This run uses the ASAP7 PDK with modified .lib files. The gates' delay, capacitance and power values were changed, so the results differ from those of the original ASAP7. The other PDK files (.lef, .gds, wire RC) are unchanged.

==> config.mk <==
export PLATFORM = asap7
export DESIGN_NAME = sha256_sigma_sequencer_flat
export DESIGN_NICKNAME = d
export VERILOG_FILES = /design/src/rtl/sha256_pkg.sv /design/src/rtl/sha256_sigma_sequencer_if.sv /design/src/rtl/right_rotator.sv /design/src/rtl/sha256_sigma_sequencer.sv /design/src/flat_wrapper.sv
export SDC_FILE = /design/constraint.sdc
export NUM_CORES = 1
export LEC_CHECK = 0
export BC_NLDM_LIB_FILES = /design/modified/asap7sc7p5t_AO_RVT_FF_nldm_211120.lib /design/modified/asap7sc7p5t_INVBUF_RVT_FF_nldm_220122.lib /design/modified/asap7sc7p5t_OA_RVT_FF_nldm_211120.lib /design/modified/asap7sc7p5t_SIMPLE_RVT_FF_nldm_211120.lib /design/modified/asap7sc7p5t_SEQ_RVT_FF_nldm_220123.lib
export BUFFER_PORTS_ARGS = -buffer_cell BUFx4_ASAP7_75t_R
export CAP_MARGIN = 20
export CORE_MARGIN = 1
export CORE_UTILIZATION = 51
export CORNER = BC
export CTS_CLUSTER_SIZE = 40
export DETAILED_ROUTE_END_ITERATION = 10
export PLACE_DENSITY = 0.73
export SLEW_MARGIN = 30
export SYNTH_ARGS = -nofsm -noshare
export SYNTH_HDL_FRONTEND = slang
export SYNTH_SLANG_ARGS = --single-unit
==> constraint.sdc <==
# times in ps, capacitances in fF
create_clock -name clk -period 362 [get_ports clk]
set_input_delay 90.5 -clock clk [delete_from_list [all_inputs] [get_ports clk]]
set_output_delay 90.5 -clock clk [all_outputs]
set_load 1 [all_outputs]
==> src/rtl/sha256_pkg.sv <==
`default_nettype none
// +--------------------------------------------------------------------+
// | sha256_pkg: encodings, rotate/shift tables and FSM states for the  |
// | serial SHA-256 sigma sequencer.                      Rev 1.0       |
// +--------------------------------------------------------------------+
package sha256_pkg;

  localparam int WORD_W = 32;
  localparam int AMT_W  = 5;

  typedef logic [1:0] func_t;

  localparam func_t FUNC_BSIG0 = 2'd0;
  localparam func_t FUNC_BSIG1 = 2'd1;
  localparam func_t FUNC_SSIG0 = 2'd2;
  localparam func_t FUNC_SSIG1 = 2'd3;

  typedef enum logic [2:0] {
    ST_IDLE  = 3'd0,
    ST_STEP0 = 3'd1,
    ST_STEP1 = 3'd2,
    ST_STEP2 = 3'd3,
    ST_DONE  = 3'd4
  } state_t;

  // Row = function select, column = step; the leftmost entry is [0][0].
  localparam logic [0:3][0:2][AMT_W-1:0] ROT_AMT = {
    5'd2,  5'd13, 5'd22,
    5'd6,  5'd11, 5'd25,
    5'd7,  5'd18, 5'd3,
    5'd17, 5'd19, 5'd10
  };

  localparam logic [0:3][0:2] SHR_FLAG = {3'b000, 3'b000, 3'b001, 3'b001};

  function automatic logic [1:0] step_of(input state_t st);
    case (st)
      ST_STEP1: step_of = 2'd1;
      ST_STEP2: step_of = 2'd2;
      default:  step_of = 2'd0;
    endcase
  endfunction

endpackage
`default_nettype wire

==> src/rtl/sha256_sigma_sequencer_if.sv <==
`default_nettype none
// +--------------------------------------------------------------------+
// | sha256_sigma_sequencer_if: request/response handshake bundle.      |
// |                                                      Rev 1.0       |
// +--------------------------------------------------------------------+
interface sha256_sigma_sequencer_if;
  import sha256_pkg::*;

  logic              in_valid;
  logic              in_ready;
  logic [WORD_W-1:0] in_data;
  func_t             in_func;
  logic              out_valid;
  logic              out_ready;
  logic [WORD_W-1:0] out_data;
  logic              busy;

  modport master (
    output in_valid, in_data, in_func, out_ready,
    input  in_ready, out_valid, out_data, busy
  );

  modport slave (
    input  in_valid, in_data, in_func, out_ready,
    output in_ready, out_valid, out_data, busy
  );
endinterface
`default_nettype wire

==> src/rtl/right_rotator.sv <==
`default_nettype none
// +--------------------------------------------------------------------+
// | right_rotator: combinational rotate-right by a variable amount.    |
// |                                                      Rev 1.0       |
// +--------------------------------------------------------------------+
module right_rotator #(
  parameter int WIDTH = 32,
  parameter int AMT_W = 5
) (
  input  logic [WIDTH-1:0] data_in,
  input  logic [AMT_W-1:0] amt,
  output logic [WIDTH-1:0] data_out
);
  localparam logic [AMT_W:0] FULL_W = (AMT_W + 1)'(WIDTH);

  // A zero amount shifts left by WIDTH, which yields 0 and leaves data_in intact.
  assign data_out = (data_in >> amt) | (data_in << (FULL_W - {1'b0, amt}));
endmodule
`default_nettype wire

==> src/rtl/sha256_sigma_sequencer.sv <==
`default_nettype none
// +--------------------------------------------------------------------+
// | sha256_sigma_sequencer: computes one SHA-256 sigma function over   |
// | three cycles through a single shared rotator.        Rev 1.0       |
// +--------------------------------------------------------------------+
module sha256_sigma_sequencer
  import sha256_pkg::*;
(
  input  logic                     clk,
  input  logic                     reset,
  sha256_sigma_sequencer_if.slave  bus
);

  state_t            state_q, state_d;
  logic [WORD_W-1:0] x_q, x_d;
  func_t             func_q, func_d;
  logic [WORD_W-1:0] acc_q, acc_d;
  logic [WORD_W-1:0] out_data_q, out_data_d;
  logic              in_ready_q, in_ready_d;
  logic              out_valid_q, out_valid_d;
  logic              busy_q, busy_d;

  logic [1:0]        step;
  logic [AMT_W-1:0]  amt;
  logic              shr;
  logic [WORD_W-1:0] rot_out;
  logic [WORD_W-1:0] term;

  assign step = step_of(state_q);
  assign amt  = ROT_AMT[func_q][step];
  assign shr  = SHR_FLAG[func_q][step];

  right_rotator #(.WIDTH(WORD_W), .AMT_W(AMT_W)) u_rot (
    .data_in  (x_q),
    .amt      (amt),
    .data_out (rot_out)
  );

  // Masking off the wrapped-around bits turns the rotate into a logical shift.
  assign term = shr ? (rot_out & ({WORD_W{1'b1}} >> amt)) : rot_out;

  always_comb begin
    state_d    = state_q;
    x_d        = x_q;
    func_d     = func_q;
    acc_d      = acc_q;
    out_data_d = out_data_q;
    case (state_q)
      ST_IDLE: begin
        if (bus.in_valid && in_ready_q) begin
          x_d     = bus.in_data;
          func_d  = bus.in_func;
          acc_d   = '0;
          state_d = ST_STEP0;
        end
      end
      ST_STEP0: begin
        acc_d   = acc_q ^ term;
        state_d = ST_STEP1;
      end
      ST_STEP1: begin
        acc_d   = acc_q ^ term;
        state_d = ST_STEP2;
      end
      ST_STEP2: begin
        acc_d      = acc_q ^ term;
        out_data_d = acc_q ^ term;
        state_d    = ST_DONE;
      end
      ST_DONE: begin
        if (out_valid_q && bus.out_ready) state_d = ST_IDLE;
      end
      default: state_d = ST_IDLE;
    endcase
    in_ready_d  = (state_d == ST_IDLE);
    out_valid_d = (state_d == ST_DONE);
    busy_d      = (state_d != ST_IDLE);
  end

  always_ff @(posedge clk or posedge reset) begin
    if (reset) begin
      state_q     <= ST_IDLE;
      x_q         <= '0;
      func_q      <= FUNC_BSIG0;
      acc_q       <= '0;
      out_data_q  <= '0;
      in_ready_q  <= 1'b1;
      out_valid_q <= 1'b0;
      busy_q      <= 1'b0;
    end else begin
      state_q     <= state_d;
      x_q         <= x_d;
      func_q      <= func_d;
      acc_q       <= acc_d;
      out_data_q  <= out_data_d;
      in_ready_q  <= in_ready_d;
      out_valid_q <= out_valid_d;
      busy_q      <= busy_d;
    end
  end

  assign bus.in_ready  = in_ready_q;
  assign bus.out_valid = out_valid_q;
  assign bus.out_data  = out_data_q;
  assign bus.busy      = busy_q;

endmodule
`default_nettype wire
==> src/flat_wrapper.sv <==
// flat-port wrapper written by rule: the top's interface ports become plain ports
module sha256_sigma_sequencer_flat import sha256_pkg::*;
  (clk, reset, bus_in_valid, bus_in_data, bus_in_func, bus_out_ready, bus_in_ready, bus_out_valid, bus_out_data, bus_busy);
  sha256_sigma_sequencer_if bus_i ();
  input  logic clk;
  input  logic reset;
  input wire logic [$bits(bus_i.in_valid)-1:0] bus_in_valid;
  input wire logic [$bits(bus_i.in_data)-1:0] bus_in_data;
  input wire logic [$bits(bus_i.in_func)-1:0] bus_in_func;
  input wire logic [$bits(bus_i.out_ready)-1:0] bus_out_ready;
  output wire logic [$bits(bus_i.in_ready)-1:0] bus_in_ready;
  output wire logic [$bits(bus_i.out_valid)-1:0] bus_out_valid;
  output wire logic [$bits(bus_i.out_data)-1:0] bus_out_data;
  output wire logic [$bits(bus_i.busy)-1:0] bus_busy;
  assign bus_i.in_valid = bus_in_valid;
  assign bus_i.in_data = bus_in_data;
  assign bus_i.in_func = bus_in_func;
  assign bus_i.out_ready = bus_out_ready;
  assign bus_in_ready = bus_i.in_ready;
  assign bus_out_valid = bus_i.out_valid;
  assign bus_out_data = bus_i.out_data;
  assign bus_busy = bus_i.busy;
  sha256_sigma_sequencer u_core (.clk(clk), .reset(reset), .bus(bus_i));
endmodule
==> asap7_excerpts/config.mk <==
# Excerpt of asap7/config.mk
# The design's config.mk overrides what is set with ?=.
export DONT_USE_CELLS          = *x1p*_ASAP7* *xp*_ASAP7*
export DONT_USE_CELLS          += SDF* ICG*
export IO_PLACER_H             ?= M4
export IO_PLACER_V             ?= M5
export MIN_ROUTING_LAYER       ?= M2
export MIN_CLK_ROUTING_LAYER   ?= M4
export MAX_ROUTING_LAYER       ?= M7
==> asap7_excerpts/tech.lef <==
# Excerpt of asap7/lef/asap7_tech_1x_201209.lef
LAYER M1
  TYPE ROUTING ;
  DIRECTION VERTICAL ;
  PITCH 0.036 ;
  WIDTH 0.018 ;
END M1
LAYER M2
  TYPE ROUTING ;
  DIRECTION HORIZONTAL ;
  WIDTH 0.018 ;
  PITCH 0.045 0.036 ;
END M2
LAYER M3
  TYPE ROUTING ;
  DIRECTION VERTICAL ;
  PITCH 0.036 ;
  WIDTH 0.018 ;
END M3
LAYER M4
  TYPE ROUTING ;
  DIRECTION HORIZONTAL ;
  PITCH 0.048 ;
  WIDTH 0.024 ;
END M4
LAYER M5
  TYPE ROUTING ;
  DIRECTION VERTICAL ;
  PITCH 0.048 ;
  WIDTH 0.024 ;
END M5
LAYER M6
  TYPE ROUTING ;
  DIRECTION HORIZONTAL ;
  PITCH 0.064 ;
  WIDTH 0.032 ;
END M6
LAYER M7
  TYPE ROUTING ;
  DIRECTION VERTICAL ;
  PITCH 0.064 ;
  WIDTH 0.032 ;
  TYPE ROUTING ;
  DIRECTION VERTICAL ;
END M7
# Excerpt of asap7/lef/asap7sc7p5t_28_R_1x_220121a.lef
SITE asap7sc7p5t
  CLASS CORE ;
  SIZE 0.054 BY 0.270 ;
END asap7sc7p5t
==> asap7_excerpts/setRC.tcl <==
# Excerpt of asap7/setRC.tcl
# Resistance in kohm and capacitance in fF, per um of wire. Final timing uses extracted values instead.
set_layer_rc -layer M2 -resistance 4.62311E-02 -capacitance 1.84542E-01
set_layer_rc -layer M3 -resistance 3.63251E-02 -capacitance 1.53955E-01
set_layer_rc -layer M4 -resistance 2.03083E-02 -capacitance 1.89434E-01
set_layer_rc -layer M5 -resistance 1.93005E-02 -capacitance 1.71593E-01
set_layer_rc -layer M6 -resistance 1.18619E-02 -capacitance 1.76146E-01
set_layer_rc -layer M7 -resistance 1.25311E-02 -capacitance 1.47030E-01
set_wire_rc -signal -resistance 3.23151E-02 -capacitance 1.73323E-01
set_wire_rc -clock -resistance 5.13971E-02 -capacitance 1.44549E-01
==> asap7_excerpts/modified/cells.lib <==
/* modified .lib (not the original values) */
/* An excerpt, not the whole library; the values are the modified ones that the flow read. Cells:
   for some kinds of gate, the type with the most instances after synthesis of run 1. It also covers
   part of the worst setup path after synthesis of run 1. Some of that path's arcs have their delay
   table, with only the index points near the path's slews and loads. Of an arc's conditions, only
   those that set its delay on the path are kept. Further tables are examples, with their first few
   index points only. All files have the units and conditions of the first. Other cells, attributes
   and tables are omitted. */
/* /design/modified/asap7sc7p5t_AO_RVT_FF_nldm_211120.lib (modified) */
library (asap7sc7p5t_AO_RVT_FF_nldm_211120) {
  delay_model : table_lookup;
  capacitive_load_unit (1,ff);
  leakage_power_unit : "1pW";
  time_unit : "1ps";
  voltage_unit : "1V";
  input_threshold_pct_fall : 50;
  input_threshold_pct_rise : 50;
  nom_voltage : 0.77;
  output_threshold_pct_fall : 50;
  output_threshold_pct_rise : 50;
  slew_lower_threshold_pct_fall : 10;
  slew_lower_threshold_pct_rise : 10;
  slew_upper_threshold_pct_fall : 90;
  slew_upper_threshold_pct_rise : 90;
  lu_table_template (delay_template_7x7_x1) {
    variable_1 : input_net_transition;
    variable_2 : total_output_net_capacitance;
  }
  power_lut_template (power_template_7x7_x1) {
    variable_1 : input_transition_time;
    variable_2 : total_output_net_capacitance;
  }
  cell (AO21x1_ASAP7_75t_R) {
    area : 0.08748;
    leakage_power () {
      value : 126.303;
    }
    pin (Y) {
      direction : output;
      function : "(A1 * A2) + (B)";
      max_capacitance : 46.08;
      timing () {
        related_pin : "A2";
        timing_sense : positive_unate;
        timing_type : combinational;
        cell_fall (delay_template_7x7_x1) {
          index_1 ("10, 20");
          index_2 ("0.72, 1.44, 2.88");
          values ( \
            "9.83057, 11.2577, 13.7407", \
            "11.544, 12.9911, 15.4953" \
          );
        }
      }
      internal_power () {
        related_pin : "B";
        when : "(!A1 * !A2)";
        rise_power (power_template_7x7_x1) {
          index_1 ("5, 10");
          index_2 ("0.72, 1.44");
          values ( \
            "0.0934222, 0.0978173", \
            "0.0889365, 0.092553" \
          );
        }
      }
    }
    pin (A1) {
      direction : input;
      capacitance : 0.533207;
    }
    pin (A2) {
      direction : input;
      capacitance : 0.545389;
    }
    pin (B) {
      direction : input;
      capacitance : 0.545638;
    }
  }
}
/* /design/modified/asap7sc7p5t_INVBUF_RVT_FF_nldm_220122.lib (modified) */
library (asap7sc7p5t_INVBUF_RVT_FF_nldm_211120) {
  lu_table_template (delay_template_7x7_x1) {
    variable_1 : input_net_transition;
    variable_2 : total_output_net_capacitance;
  }
  cell (BUFx2_ASAP7_75t_R) {
    area : 0.0729;
    leakage_power () {
      value : 100.895;
    }
    pin (Y) {
      direction : output;
      function : "A";
      max_capacitance : 92.16;
      timing () {
        related_pin : "A";
        timing_sense : positive_unate;
        timing_type : combinational;
        cell_fall (delay_template_7x7_x1) {
          index_1 ("5, 10, 20");
          index_2 ("2.88, 5.76, 11.52");
          values ( \
            "12.1723, 15.1484, 20.5631", \
            "13.4512, 16.4044, 21.8175", \
            "15.8959, 18.8513, 24.2315" \
          );
        }
      }
    }
    pin (A) {
      direction : input;
      capacitance : 0.484715;
    }
  }
  cell (INVx1_ASAP7_75t_R) {
    area : 0.04374;
    leakage_power () {
      value : 43.0534;
    }
    pin (Y) {
      direction : output;
      function : "!A";
      max_capacitance : 46.08;
      timing () {
        related_pin : "A";
        timing_sense : negative_unate;
        timing_type : combinational;
        cell_fall (delay_template_7x7_x1) {
          index_1 ("20, 40");
          index_2 ("1.44, 2.88");
          values ( \
            "8.53457, 12.0615", \
            "10.934, 15.7032" \
          );
        }
      }
    }
    pin (A) {
      direction : input;
      capacitance : 0.683716;
    }
  }
}
/* /design/modified/asap7sc7p5t_OA_RVT_FF_nldm_211120.lib (modified) */
library (asap7sc7p5t_OA_RVT_FF_nldm_211120) {
  lu_table_template (delay_template_7x7_x1) {
    variable_1 : input_net_transition;
    variable_2 : total_output_net_capacitance;
  }
  power_lut_template (power_template_7x7_x1) {
    variable_1 : input_transition_time;
    variable_2 : total_output_net_capacitance;
  }
  cell (OA211x2_ASAP7_75t_R) {
    area : 0.11664;
    pin (Y) {
      direction : output;
      function : "(A1 * B * C) + (A2 * B * C)";
      max_capacitance : 92.16;
      timing () {
        related_pin : "B";
        timing_sense : positive_unate;
        timing_type : combinational;
        when : "(A1 * A2 * C)";
        cell_fall (delay_template_7x7_x1) {
          index_1 ("5, 10");
          index_2 ("1.44, 2.88, 5.76");
          values ( \
            "15.0868, 16.7854, 19.4835", \
            "16.0212, 17.7178, 20.4221" \
          );
        }
      }
    }
    pin (A1) {
      direction : input;
      capacitance : 0.535754;
    }
    pin (A2) {
      direction : input;
      capacitance : 0.564715;
    }
    pin (B) {
      direction : input;
      capacitance : 0.432647;
    }
    pin (C) {
      direction : input;
      capacitance : 0.442788;
    }
  }
  cell (OA21x2_ASAP7_75t_R) {
    area : 0.10206;
    leakage_power () {
      value : 123.129;
    }
    pin (Y) {
      direction : output;
      function : "(A1 * B) + (A2 * B)";
      max_capacitance : 92.16;
      internal_power () {
        related_pin : "B";
        when : "(!A1 * A2)";
        rise_power (power_template_7x7_x1) {
          index_1 ("5, 10, 20");
          index_2 ("1.44, 2.88");
          values ( \
            "0.185724, 0.194319", \
            "0.180677, 0.188702", \
            "0.176609, 0.182351" \
          );
        }
      }
    }
    pin (A1) {
      direction : input;
      capacitance : 0.612173;
    }
    pin (A2) {
      direction : input;
      capacitance : 0.642005;
    }
    pin (B) {
      direction : input;
      capacitance : 0.629958;
    }
  }
}
/* /design/modified/asap7sc7p5t_SIMPLE_RVT_FF_nldm_211120.lib (modified) */
library (asap7sc7p5t_SIMPLE_RVT_FF_nldm_250407) {
  lu_table_template (delay_template_7x7) {
    variable_1 : input_net_transition;
    variable_2 : total_output_net_capacitance;
  }
  cell (AND3x1_ASAP7_75t_R) {
    area : 0.08748;
    cell_leakage_power : 103.172;
    leakage_power () {
      value : 103.172;
    }
    pin (Y) {
      direction : output;
      function : "(A * B * C)";
      max_capacitance : 46.08;
      timing () {
        related_pin : "A";
        timing_sense : positive_unate;
        timing_type : combinational;
        cell_rise (delay_template_7x7) {
          index_1 ("5, 10, 20");
          index_2 ("0.72, 1.44");
          values ( \
            "8.97926, 10.4386", \
            "9.69511, 11.1464", \
            "11.1141, 12.573" \
          );
        }
      }
    }
    pin (A) {
      direction : input;
      capacitance : 0.627189;
    }
    pin (B) {
      direction : input;
      capacitance : 0.587949;
    }
    pin (C) {
      direction : input;
      capacitance : 0.6196;
    }
  }
  cell (NAND2x1_ASAP7_75t_R) {
    area : 0.08748;
    cell_leakage_power : 121.218;
    leakage_power () {
      value : 121.218;
    }
    pin (Y) {
      direction : output;
      function : "(!A) + (!B)";
      max_capacitance : 46.08;
      timing () {
        related_pin : "A";
        timing_sense : negative_unate;
        timing_type : combinational;
        cell_rise (delay_template_7x7) {
          index_1 ("5, 10, 20");
          index_2 ("0.72, 1.44, 2.88");
          values ( \
            "7.44474, 9.36691, 13.1033", \
            "9.01822, 10.9519, 14.7137", \
            "11.8025, 14.1033, 18.0134" \
          );
        }
      }
    }
    pin (A) {
      direction : input;
      capacitance : 0.884764;
    }
    pin (B) {
      direction : input;
      capacitance : 0.886051;
    }
  }
  cell (NOR2x1_ASAP7_75t_R) {
    area : 0.08748;
    cell_leakage_power : 69.7268;
    leakage_power () {
      value : 69.7268;
    }
    pin (Y) {
      direction : output;
      function : "(!A * !B)";
      max_capacitance : 46.08;
      timing () {
        related_pin : "A";
        timing_sense : negative_unate;
        timing_type : combinational;
        cell_rise (delay_template_7x7) {
          index_1 ("5, 10, 20");
          index_2 ("0.72, 1.44");
          values ( \
            "5.83477, 7.45926", \
            "6.88282, 8.55916", \
            "8.23304, 10.2317" \
          );
        }
      }
    }
    pin (A) {
      direction : input;
      capacitance : 0.969602;
    }
    pin (B) {
      direction : input;
      capacitance : 0.982729;
    }
  }
  cell (OR3x1_ASAP7_75t_R) {
    area : 0.08748;
    cell_leakage_power : 107.026;
    leakage_power () {
      value : 107.026;
    }
    pin (Y) {
      direction : output;
      function : "(A) + (B) + (C)";
      max_capacitance : 46.08;
      timing () {
        related_pin : "B";
        timing_sense : positive_unate;
        timing_type : combinational;
        cell_fall (delay_template_7x7) {
          index_1 ("5, 10, 20");
          index_2 ("0.72, 1.44, 2.88");
          values ( \
            "15.5657, 17.6429, 21.0922", \
            "16.4226, 18.4944, 21.9394", \
            "18.2046, 20.2747, 23.7271" \
          );
        }
      }
    }
    pin (A) {
      direction : input;
      capacitance : 0.705991;
    }
    pin (B) {
      direction : input;
      capacitance : 0.662242;
    }
    pin (C) {
      direction : input;
      capacitance : 0.697969;
    }
  }
  cell (TIEHIx1_ASAP7_75t_R) {
    area : 0.04374;
    cell_leakage_power : 1.56537;
    leakage_power () {
      value : 1.56537;
    }
    pin (H) {
      direction : output;
      function : "1";
    }
  }
  cell (XNOR2x2_ASAP7_75t_R) {
    area : 0.16038;
    cell_leakage_power : 251.615;
    leakage_power () {
      value : 251.615;
    }
    pin (Y) {
      direction : output;
      function : "(A * B) + (!A * !B)";
      max_capacitance : 92.16;
    }
    pin (A) {
      direction : input;
      capacitance : 1.12553;
    }
    pin (B) {
      direction : input;
      capacitance : 1.05491;
    }
  }
  cell (XOR2x2_ASAP7_75t_R) {
    area : 0.16038;
    pin (Y) {
      direction : output;
      function : "(A * !B) + (!A * B)";
      max_capacitance : 92.16;
      timing () {
        related_pin : "B";
        timing_sense : non_unate;
        timing_type : combinational;
        cell_rise (delay_template_7x7) {
          index_1 ("10, 20");
          index_2 ("1.44, 2.88");
          values ( \
            "16.5049, 18.2116", \
            "18.429, 20.1342" \
          );
        }
      }
    }
    pin (A) {
      direction : input;
      capacitance : 1.03566;
    }
    pin (B) {
      direction : input;
      capacitance : 1.12501;
    }
  }
}
/* /design/modified/asap7sc7p5t_SEQ_RVT_FF_nldm_220123.lib (modified) */
library (asap7sc7p5t_SEQ_RVT_FF_nldm_220123) {
  lu_table_template (delay_template_7x7) {
    variable_1 : input_net_transition;
    variable_2 : total_output_net_capacitance;
  }
  power_lut_template (passive_power_template_7x1) {
    variable_1 : input_transition_time;
  }
  cell (DFFASRHQNx1_ASAP7_75t_R) {
    area : 0.37908;
    leakage_power () {
      value : 219.272;
    }
    pin (QN) {
      direction : output;
      function : "IQN";
      max_capacitance : 46.08;
      timing () {
        related_pin : "CLK";
        timing_sense : non_unate;
        timing_type : rising_edge;
        cell_rise (delay_template_7x7) {
          index_1 ("5, 10");
          index_2 ("1.44, 2.88, 5.76");
          values ( \
            "35.6187, 40.7488, 49.2654", \
            "36.9609, 42.0934, 50.6083" \
          );
        }
      }
    }
    pin (CLK) {
      direction : input;
      capacitance : 0.477994;
      internal_power () {
        when : "(!D * !RESETN * !SETN * !QN)";
        rise_power (passive_power_template_7x1) {
          index_1 ("5, 10, 20");
          values ( \
            "0.451575, 0.445041, 0.438712" \
          );
        }
      }
    }
    pin (D) {
      direction : input;
      capacitance : 0.592258;
    }
    pin (RESETN) {
      direction : input;
      capacitance : 0.762764;
    }
    pin (SETN) {
      direction : input;
      capacitance : 1.10624;
    }
    ff (IQN,IQNN) {
      clear : "!SETN";
      clocked_on : "CLK";
      next_state : "!D";
      preset : "!RESETN";
    }
  }
}
The following results are with the modified .lib, not the original.
== Word level (Yosys, flattened, before mapping) ==
Index checks and enable logic that the tools add are counted.
Operators by class
  add/subtract/negate cells: 1
  reductions and logical operators: 9
  mux-type cells: 19
  bitwise logic cells: 5
  $lt $le $gt $ge: 2
  equality and inequality tests: 6
  shifts and indexed selects: 3
Operators with widths (number)
  $mux W32: 2
  $pmux W32 S2: 1
  $and A32 B32 Y32: 1
  $or A32 B32 Y32: 1
  $shl A32 B6 Y32: 1
  $shr A32 B5 Y32: 1
  $shr A32 B5 Y32 const A: 1
  $xor A32 B32 Y32: 1
  $bmux W15 S2: 1
  $mux W15: 2
  $pmux W3 S5: 1
  $mux W3: 4
  $bmux W5 S2: 1
  $mux W5: 2
  $bmux W3 S2: 1
  $eq A3 B2 Y1 const B: 2
  $eq A3 B3 Y1 const B: 2
  $ge A3 B3 Y1 const B: 2
  $logic_not A3 Y1: 2
  $not A2 Y3: 2
  $sub A6 B5 Y6 const A: 1
  $pmux W2 S2: 1
  $reduce_and A2 Y1: 2
  $eq A3 B1 Y1 const B: 1
  other kinds (7): 9
Storage, ports and cells
  logic and storage cells: 53
  output and inout port bits: 35
  register bits after elaboration: 104
  input port bits: 38

== Longest topological paths before layout ==
Gate-level depths: netlist of run 1.
  depth in word-level cells: 14
  depth in mapped cells: 13

== By module ==
A second synthesis of run 1 with hierarchy kept.
Unflattened totals
  cell total of the unflattened synthesis: 1079
  area total of the unflattened synthesis: 134.603 µm²
By module, submodules not included
  sha256_sigma_sequencer: seq. area each 39.045 µm², area each 80.321 µm², cells each 528, times used 1
  right_rotator: seq. area each 0.000 µm², area each 54.281 µm², cells each 551, times used 1

== Worst setup path before layout of run 1 ==
No wires, ideal clock.
  path kind: register to register
  start point: register u_core.state_q[0]
  end point: register u_core.out_data_q[21] (netlist: u_core.bus.out_data[21])
  cell stages (with the launch flop): 12
  library setup time: 12.8 ps
  period minus slack after synthesis: 211.8 ps
  path buffers: 2
  path slack: 150.2 ps
  arrival time: 199.1 ps
  required time: 349.2 ps
  cells stage by stage: DFFASRHQNx1 > INVx1 > OR3x1 > AO21x1 > BUFx2 > BUFx2 > AO211x2 > OA211x2 > OR3x1 > AO22x1 > XOR2x2 > AO21x1
On the way
  longest elaborated chain between the ends: 12
RTL lines
  from (decl): line sha256_sigma_sequencer.sv:14  | state_t state_q, state_d;
  from (signal assigned): line sha256_sigma_sequencer.sv:91  | state_q <= state_d;
  $eq A3 B2 Y1 (on tied branches): line sha256_pkg.sv:37, sha256_sigma_sequencer.sv:48
  $pmux W2 S2: line sha256_pkg.sv:37  | case (st)
  $not A2 Y3 (implied by the code): line sha256_sigma_sequencer.sv:30, sha256_sigma_sequencer.sv:31
  $bmux W5 S2: line sha256_sigma_sequencer.sv:30  | assign amt = ROT_AMT[func_q][step];
  $mux W5 (implied by the code) (2 in series): line sha256_sigma_sequencer.sv:30
  $sub A6 B5 Y6: line right_rotator.sv:17  | assign data_out = (data_in >> amt) | (data_in << (FULL_W - {1'b0, amt}));
  $shl A32 B6 Y32: line right_rotator.sv:17
  $or A32 B32 Y32: line right_rotator.sv:17
  $and A32 B32 Y32: line sha256_sigma_sequencer.sv:40  | assign term = shr ? (rot_out & ({WORD_W{1'b1}} >> amt)) : rot_out;
  $mux W32: line sha256_sigma_sequencer.sv:40
  $xor A32 B32 Y32: line sha256_sigma_sequencer.sv:67  | out_data_d = acc_q ^ term;
  to (signal assigned): line sha256_sigma_sequencer.sv:95  | out_data_q <= out_data_d;
  to (decl): line sha256_sigma_sequencer.sv:18  | logic [WORD_W-1:0] out_data_q, out_data_d;
Several ways; a longest one is shown, not always the timed one. The select of a mux whose other input is x is not followed.
A chain may end at the register's enable or synchronous reset.

== The excerpt's cells in the synthesized netlist of run 1 ==
Instances and area
  OA21x2: number 112, area of all instances 11.431 µm²
  DFFASRHQNx1: number 103, area of all instances 39.045 µm²
  BUFx2: number 65, area of all instances 4.738 µm²
  INVx1: number 64, area of all instances 2.799 µm²
  AO21x1: number 63, area of all instances 5.511 µm²
  NAND2x1: number 57, area of all instances 4.986 µm²
  AND3x1: number 41, area of all instances 3.587 µm²
  OA211x2: number 23, area of all instances 2.683 µm²
  XNOR2x2: number 21, area of all instances 3.368 µm²
  OR3x1: number 18, area of all instances 1.575 µm²
  XOR2x2: number 12, area of all instances 1.925 µm²
  NOR2x1: number 7, area of all instances 0.612 µm²
  TIEHIx1: number 1, area of all instances 0.044 µm²
  types not in the excerpt (33): number 259, area of all instances 34.569 µm²
  total: number 846, area of all instances 116.873 µm²

== Slew, load and delay along the worst setup path after synthesis of run 1 ==
No wires, ideal clock.
Start of the path
  path kind: register to register
  clock arrival at the launching flip-flop: 0.0 ps
Arc by arc
  DFFASRHQNx1: timing arc CLK to QN, edges rise to rise, slew at the input 0.0 ps, load 2.29 fF, cell delay 37.3 ps, arrival at the output 37.3 ps
  INVx1: timing arc A to Y, edges rise to fall, slew at the input 20.9 ps, load 2.70 fF, cell delay 11.8 ps, arrival at the output 49.1 ps
  OR3x1: timing arc B to Y, edges fall to fall, slew at the input 14.8 ps, load 2.55 fF, cell delay 22.0 ps, arrival at the output 71.1 ps
  AO21x1: timing arc A2 to Y, edges fall to fall, slew at the input 14.2 ps, load 0.48 fF, cell delay 10.1 ps, arrival at the output 81.2 ps
  BUFx2: timing arc A to Y, edges fall to fall, slew at the input 4.0 ps, load 5.63 fF, cell delay 14.8 ps, arrival at the output 95.9 ps
  BUFx2: timing arc A to Y, edges fall to fall, slew at the input 13.2 ps, load 7.77 fF, cell delay 19.1 ps, arrival at the output 115.0 ps
  AO211x2: timing arc B to Y, edges fall to fall, slew at the input 17.3 ps, load 1.34 fF, cell delay 12.9 ps, arrival at the output 127.9 ps
  OA211x2: timing arc B to Y, edges fall to fall, slew at the input 5.1 ps, load 1.63 fF, cell delay 15.3 ps, arrival at the output 143.2 ps
  OR3x1: timing arc B to Y, edges fall to fall, slew at the input 6.9 ps, load 0.76 fF, cell delay 16.0 ps, arrival at the output 159.2 ps
  AO22x1: timing arc A1 to Y, edges fall to fall, slew at the input 7.1 ps, load 2.73 fF, cell delay 16.3 ps, arrival at the output 175.5 ps
  XOR2x2: timing arc B to Y, edges fall to rise, slew at the input 11.6 ps, load 0.55 fF, cell delay 15.8 ps, arrival at the output 191.3 ps
  AO21x1: timing arc A2 to Y, edges rise to rise, slew at the input 4.3 ps, load 0.59 fF, cell delay 7.8 ps, arrival at the output 199.1 ps
End of the path
  arrival time: 199.1 ps
  required time: 349.2 ps
  path slack: 150.2 ps

The following results are with the modified .lib, not the original.
==> flow_summary_export.csv, run 1 <==
group,metric,value,unit
clock_network,cts.repair.resized,0,
drt,via_count,8645,
die,start_util,0.522,
setup_path,crit_path_max_fanout,31,
min_path,min_to,"u_core.acc_q[24]",
clock_network,root_buffer,"BUFx4",
logic_synthesis,yosys.cell_count.top_type,"OA21x2",
sta,hold_violations,0,
logic_synthesis,synth_seq_area_share,0.334,
logic_synthesis,synth_top_area_cell,"DFFASRHQNx1",
clock_network,cts_tree,"built",
sta,slew_headroom,0.518,
logic_synthesis,synth_seq_cells,103,
drt,vias_per_cell,7.96,
placed_design,gp_congestion,0.595,
drt,drc,0,
logic_synthesis,yosys-top-cells-count,"112 x OA21x2, 103 x DFFASRHQNx1, 65 x BUFx2",
sta,setup_viol,0,
final_layout,diodes,0,
clock_network,path_clk_slew,19,ps
min_path,min_path_cells,1,
sta,rsz0062_at_grt,"false",
die,coreArea,224,µm²
logic_synthesis,synthesis.area,117,µm²
placed_design,io_buffers,72,
setup_path,r2r_end,"u_core.bus.out_data[22]",
final_layout,final_layout_size_suffix_gt1_frac,0.374,
setup_path,cp_slowest_cell,"DFFASRHQNx1",
min_path,worstHoldStart,"u_core.acc_q[24]",
drt,wl,2470,µm
drt,wl_m4,245,µm
global_route,grt_pass1_wl,3880,µm
logic_synthesis,synth.distinct_cells,46,
sta,fin_tns_setup,0,ps
setup_path,arrival,317,ps
clock_network,cts_buffers,9,
final_layout,area_delta_synth_final,11.0,%
setup_path,worstReg2RegStart,"u_core.bus.out_valid",
logic_synthesis,synth_top_flop_cell,"DFFASRHQNx1",
die,std_cell_rows,55,
global_route,overflow,0,
global_route,grt_usage,0.0998,
setup_path,reg2regPathDepth,10,
final_layout,nNetsFinal,1009,
drt,routed-wl-m3,1200,µm
setup_path,start_kind,"register",
drt,first_iter_violations,300,
clock_network,cts_max_level,3,
logic_synthesis,synth_area_leaders,"DFFASRHQNx1 33%, OA21x2 9.8%, AO211x2 5.6%",
setup_path,required,388,ps
sta,finalCritPeriodShare,0.804,
clock_network,clk_path_buf_depth,2,
die,die_h,17.1,µm
clock_network,cts_setup_buffers,0,
logic_synthesis,avgSynthCellArea,0.138,µm²
clock_network,insertion_delay,40,ps
placed_design,dp.final_hpwl,1770,µm
drt,firstDrtPassIters,4,
setup_path,reg2reg_slack,71,ps
global_route,grt_pass1_vias,7417,
logic_synthesis,synthCells,846,
clock_network,cts_hold_buf,0,
logic_synthesis,synth.top_cell.area_share,0.334,
sta,fmax,3440,MHz
drt,detail-route-antenna-nets,0,
setup_path,critical_path.top_delay_family,"compound AO/OA/AOI/OAI gates",
sta,post-route-min-period,291,ps
logic_synthesis,yosysWarnings,1,
min_path,hold_path_class,"register to register",
sta,worst_pin_slew,154,ps
drt,wl_m2,971,µm
setup_path,cp_num_buf_inv,2,
die,die_area,294,µm²
run,max_cap_viol_count,0,
die,pin_count,73,
setup_path,critPathKind,"register to register",
clock_network,cts.sinks,103,
setup_path,cpPeakStageDelay,68,ps
global_route,grt_max_degree,67,
setup_path,path_cells,"INVx2, OR4x1, BUFx3, OAI21x1, AO211x2, AO32x1, OR2x2, OA211x2, XOR2x2, AO21x1",
run_status,status,"complete, no violations",
setup_path,cp-end-kind,"register",
sta,finClkSkew,4.06,ps
sta,drv_slew,0,
logic_synthesis,synth-async-reset-ratio,1.00,
drt,avgRoutedWirePerCell,2.27,µm
die,die_x,17.1,µm
cell families after synthesis:
family                 count (synthesis)  share of synthesized area
AO/OA/AOI/OAI                        359                      0.381
XOR/XNOR                              34                     0.0468
buffers and inverters                138                     0.0730
flip-flops                           103                      0.334
other                                  1                   0.000374
AND/OR/NAND/NOR                      211                      0.165
metal layers:
metal / vias to the layer above / GRT usage / part of all wire
M1: 3234 / - / -
M2: 4796 / 0.252 / 0.39
M3: 559 / 0.191 / 0.48
M4: 56 / 0.0237 / 0.099
M5: 0 / 0.0224 / 0.022
M6: 0 / 0 / 0
M7: - / 0 / 0
sequential cells by signal, summed over array words and instances, names as in the netlist:
signal / flops
u_core.x_q: 32
u_core.bus.in_ready: 1
u_core.bus.out_valid: 1
u_core.bus.out_data: 32
u_core.bus.busy: 1
u_core.func_q: 2
u_core.state_q: 2
u_core.acc_q: 32
worst max path at each step:
stage	cells after the start	slack, ps	end	start
finish	10	71	u_core.bus.out_data[22]	u_core.bus.out_valid
global route	10	64	u_core.bus.out_data[22]	u_core.bus.out_valid
CTS	10	74	u_core.acc_q[28]	u_core.bus.out_valid
detailed placement	10	77	u_core.acc_q[28]	u_core.bus.out_valid
global placement	10	80	u_core.acc_q[28]	u_core.bus.out_valid
floorplan	1	61	u_core.bus.in_ready	reset
final cells by class:
class | count | area [µm²]
fillers | 1212 | 94.0
multi-input cells | 604 | 69.3
flip-flops and latches | 103 | 39.0
repair buffers | 84 | 8.63
tie cells | 103 | 4.51
well taps | 110 | 3.21
inverters | 66 | 2.93
clock buffers | 10 | 1.36
clock inverters | 6 | 0.831
cells in the final DEF, fill, tap and decap left out, types with 3 or more instances in the layout:
master / n
TIEHIx1: 103
OR3x1: 18
OA211x2: 23
AO32x1: 6
INVx1: 63
BUFx3: 10
AOI21x1: 27
AO22x1: 9
AO211x2: 28
DFFASRHQNx1: 103
AND2x2: 35
AND4x1: 32
INVx2: 3
XOR2x2: 12
NOR2x1: 7
OA22x2: 3
OAI22x1: 7
AND3x1: 41
BUFx4: 81
OAI21x1: 24
NAND2x1: 57
AO21x1: 63
OA21x2: 112
AO221x1: 37
OR2x2: 12
AO31x2: 3
XNOR2x2: 21
OR4x1: 3
metrics by stage:
step / hold slack [ps] / worst slack [ps] / cell area (µm²) / cells / utilization
3_5_place_dp: 34.0 / 77.0 / 128 / 1070 / 0.570
3_3_place_gp: 33.8 / 80.2 / 127 / 1069 / 0.569
2_1_floorplan: 32.9 / 61.2 / 121 / 948 / -
5_1_grt: 35.1 / 64.5 / 130 / 1086 / 0.580
4_1_cts: 34.0 / 74.0 / 130 / 1086 / 0.580
6_report: 34.0 / 71.1 / 130 / 1086 / 0.580
Power of run 1 is left out: the tool's default activity adds up to more than one toggle a clock period on the data nets, which glitch-free logic cannot reach.
==> run 2, diff against run 1 <==
--- a/config.mk
+++ b/config.mk
@@ -5,6 +5,7 @@
 export SDC_FILE = /design/constraint.sdc
 export NUM_CORES = 1
 export LEC_CHECK = 0
+export ABC_AREA = 1
 export BC_NLDM_LIB_FILES = /design/modified/asap7sc7p5t_AO_RVT_FF_nldm_211120.lib /design/modified/asap7sc7p5t_INVBUF_RVT_FF_nldm_220122.lib /design/modified/asap7sc7p5t_OA_RVT_FF_nldm_211120.lib /design/modified/asap7sc7p5t_SIMPLE_RVT_FF_nldm_211120.lib /design/modified/asap7sc7p5t_SEQ_RVT_FF_nldm_220123.lib
 export BUFFER_PORTS_ARGS = -buffer_cell BUFx4_ASAP7_75t_R
 export CAP_MARGIN = 20
@@ -13,7 +14,7 @@
 export CORNER = BC
 export CTS_CLUSTER_SIZE = 40
 export DETAILED_ROUTE_END_ITERATION = 10
-export PLACE_DENSITY = 0.73
+export PLACE_DENSITY = 0.76
 export SLEW_MARGIN = 30
 export SYNTH_ARGS = -nofsm -noshare
 export SYNTH_HDL_FRONTEND = slang
==> constraint.sdc (replaced) <==
# times in ps, capacitances in fF
create_clock -name clk -period 260 [get_ports clk]
set_input_delay 65 -clock clk [delete_from_list [all_inputs] [get_ports clk]]
set_output_delay 65 -clock clk [all_outputs]
set_load 1 [all_outputs]
The following results are with the modified .lib, not the original.
==> flow_summary_export.csv, run 2 <==
group,metric,value,unit
clock_network,clk_path_buf_depth,2,
setup_path,cp_num_buf_inv,2,
die,start_util,0.517,
die,std_cell_rows,57,
setup_path,start_kind,"register",
logic_synthesis,yosys-top-cells-count,"196 x OAI21x1, 134 x INVx1, 115 x AND3x1",
final_layout,final_layout_size_suffix_gt1_frac,0.170,
setup_path,crit_path_max_fanout,41,
final_layout,diodes,0,
global_route,grt_pass1_vias,7997,
drt,avgRoutedWirePerCell,1.98,µm
die,pin_count,73,
drt,first_iter_violations,216,
setup_path,critPathKind,"register to register",
die,die_h,17.5,µm
clock_network,insertion_delay,39,ps
sta,hold_violations,0,
setup_path,critical_path.top_delay_family,"simple AND/OR/NAND/NOR gates",
sta,rsz0062_at_grt,"false",
placed_design,io_buffers,72,
clock_network,path_clk_slew,19,ps
final_layout,final_cell_mix,"196 x OAI21x1, 133 x INVx1, 115 x AND3x1",
logic_synthesis,synth-async-reset-ratio,1.00,
global_route,grt_max_degree,46,
placed_design,dp.final_hpwl,1940,µm
sta,finClkSkew,4.13,ps
logic_synthesis,synth.distinct_cells,35,
sta,worst_pin_slew,117,ps
clock_network,cts_buffers,9,
die,die_x,17.5,µm
clock_network,cts_setup_buffers,0,
die,die_area,308,µm²
logic_synthesis,yosys.cell_count.top_type,"OAI21x1",
drt,via_count,8999,
drt,vias_per_cell,7.13,
final_layout,final_common_cell,"OAI21x1",
setup_path,cp_slowest_cell,"DFFASRHQNx1",
logic_synthesis,synth_top_flop_cell,"DFFASRHQNx1",
global_route,top_usage_layer,"M2",
final_layout,nNetsFinal,1181,
drt,wl,2500,µm
sta,slew_headroom,0.635,
final_layout,seqCellArea,39.0,µm²
global_route,use_m2,0.267,
global_route,grt_pass1_wl,4080,µm
clock_network,cts_max_level,3,
setup_path,cpPeakStageDelay,63,ps
clock_network,cts_hold_buf,0,
die,coreArea,239,µm²
sta,finalCritPeriodShare,0.900,
global_route,overflow,0,
logic_synthesis,synthesis.area,123,µm²
logic_synthesis,synth.top_cell.area_share,0.317,
placed_design,post_dp_cell_area,135,µm²
sta,setup_viol,0,
clock_network,root_buffer,"BUFx4",
logic_synthesis,synth_seq_area_share,0.317,
run_status,status,"complete, no violations",
logic_synthesis,avgSynthCellArea,0.123,µm²
global_route,grt_util_m3,0.194,
setup_path,path_cells,"NAND2x2, INVx1, NAND2x1, OA21x2, INVx3, AOI21x1, AOI21x1, NAND2x1, AND3x1, OAI21x1, AND2x2, OAI21x1",
clock_network,cts_tree,"built",
clock_network,cts.sinks,103,
sta,fmax,4270,MHz
logic_synthesis,synthCells,1001,
logic_synthesis,yosysWarnings,1,
final_layout,final_area,138,µm²
logic_synthesis,synth_seq_cells,103,
drt,detail-route-antenna-nets,0,
setup_path,arrival,259,ps
sta,hold_ws,32.5,ps
drt,firstDrtPassIters,4,
placed_design,gp_congestion,0.586,
final_layout,multi_input_area,71.8,µm²
final_layout,nFillCells,1311,
sta,drv_slew,0,
logic_synthesis,synth_top_area_cell,"DFFASRHQNx1",
sta,post-route-min-period,234,ps
global_route,grt_usage,0.102,
setup_path,required,285,ps
drt,drc,0,
run,max_cap_viol_count,0,
logic_synthesis,synth_area_leaders,"DFFASRHQNx1 32%, OAI21x1 19%, AOI21x1 8.2%",
setup_path,cp-end-kind,"register",
min_path,hold_path_class,"register to register",
clock_network,cts.repair.resized,0,
sta,fin_tns_setup,0,ps
final_layout,area_delta_synth_final,12.0,%
global_route,use_m4,0.0209,
-- run 2: per-layer routing --
metal  vias to the layer above  wire, µm
M2                        4957       996
M7                           -         0
M5                           0        42
M6                           0         0
M3                         504      1220
M1                        3498         -
M4                          40       244
-- run 2: cell type report --
class | count | area share
clock buffers | 13 | 0.0167
clock inverters | 3 | 0.00401
inverters | 141 | 0.0458
multi-input cells | 687 | 0.520
flip-flops and latches | 103 | 0.283
well taps | 114 | 0.0241
tie cells | 103 | 0.0326
repair buffers | 98 | 0.0739
-- run 2: logic make-up (layout without fill, tap and decap cells) --
logic type / count (synthesis) / in the layout / synth area share
AO/OA/AOI/OAI: 394 / 394 / 0.353
AND/OR/NAND/NOR: 268 / 268 / 0.196
buffers and inverters: 210 / 255 / 0.101
flip-flops: 103 / 103 / 0.317
XOR/XNOR: 25 / 25 / 0.0331
other: 1 / 103 / 0.000355
-- run 2: per-stage QoR --
step	utilization	setup WS, ps	std cells
5_1_grt	0.579	19.6	1262
6_report	0.579	26.0	1262
2_1_floorplan	-	66.2	1103
4_1_cts	0.579	29.4	1262
3_5_place_dp	0.567	34.1	1246
3_3_place_gp	0.567	37.7	1246
-- run 2: worst paths after layout --
| path | from | cells past startpoint | slack (ps) | to |
|---|---|---|---|---|
| hold / removal | u_core.acc_q[12] | 1 | 33 | u_core.acc_q[12] |
| max in group asynchronous | reset | 3 | 146 | u_core.acc_q[25] |
| setup / recovery | u_core.bus.out_valid | 12 | 26 | u_core.acc_q[18] |
| hold reg to reg | u_core.acc_q[12] | 1 | 33 | u_core.acc_q[12] |
| setup reg to reg | u_core.bus.out_valid | 12 | 26 | u_core.acc_q[18] |
| min in group asynchronous | reset | 2 | 50 | u_core.x_q[29] |
Power of run 2 is left out for the same reason.
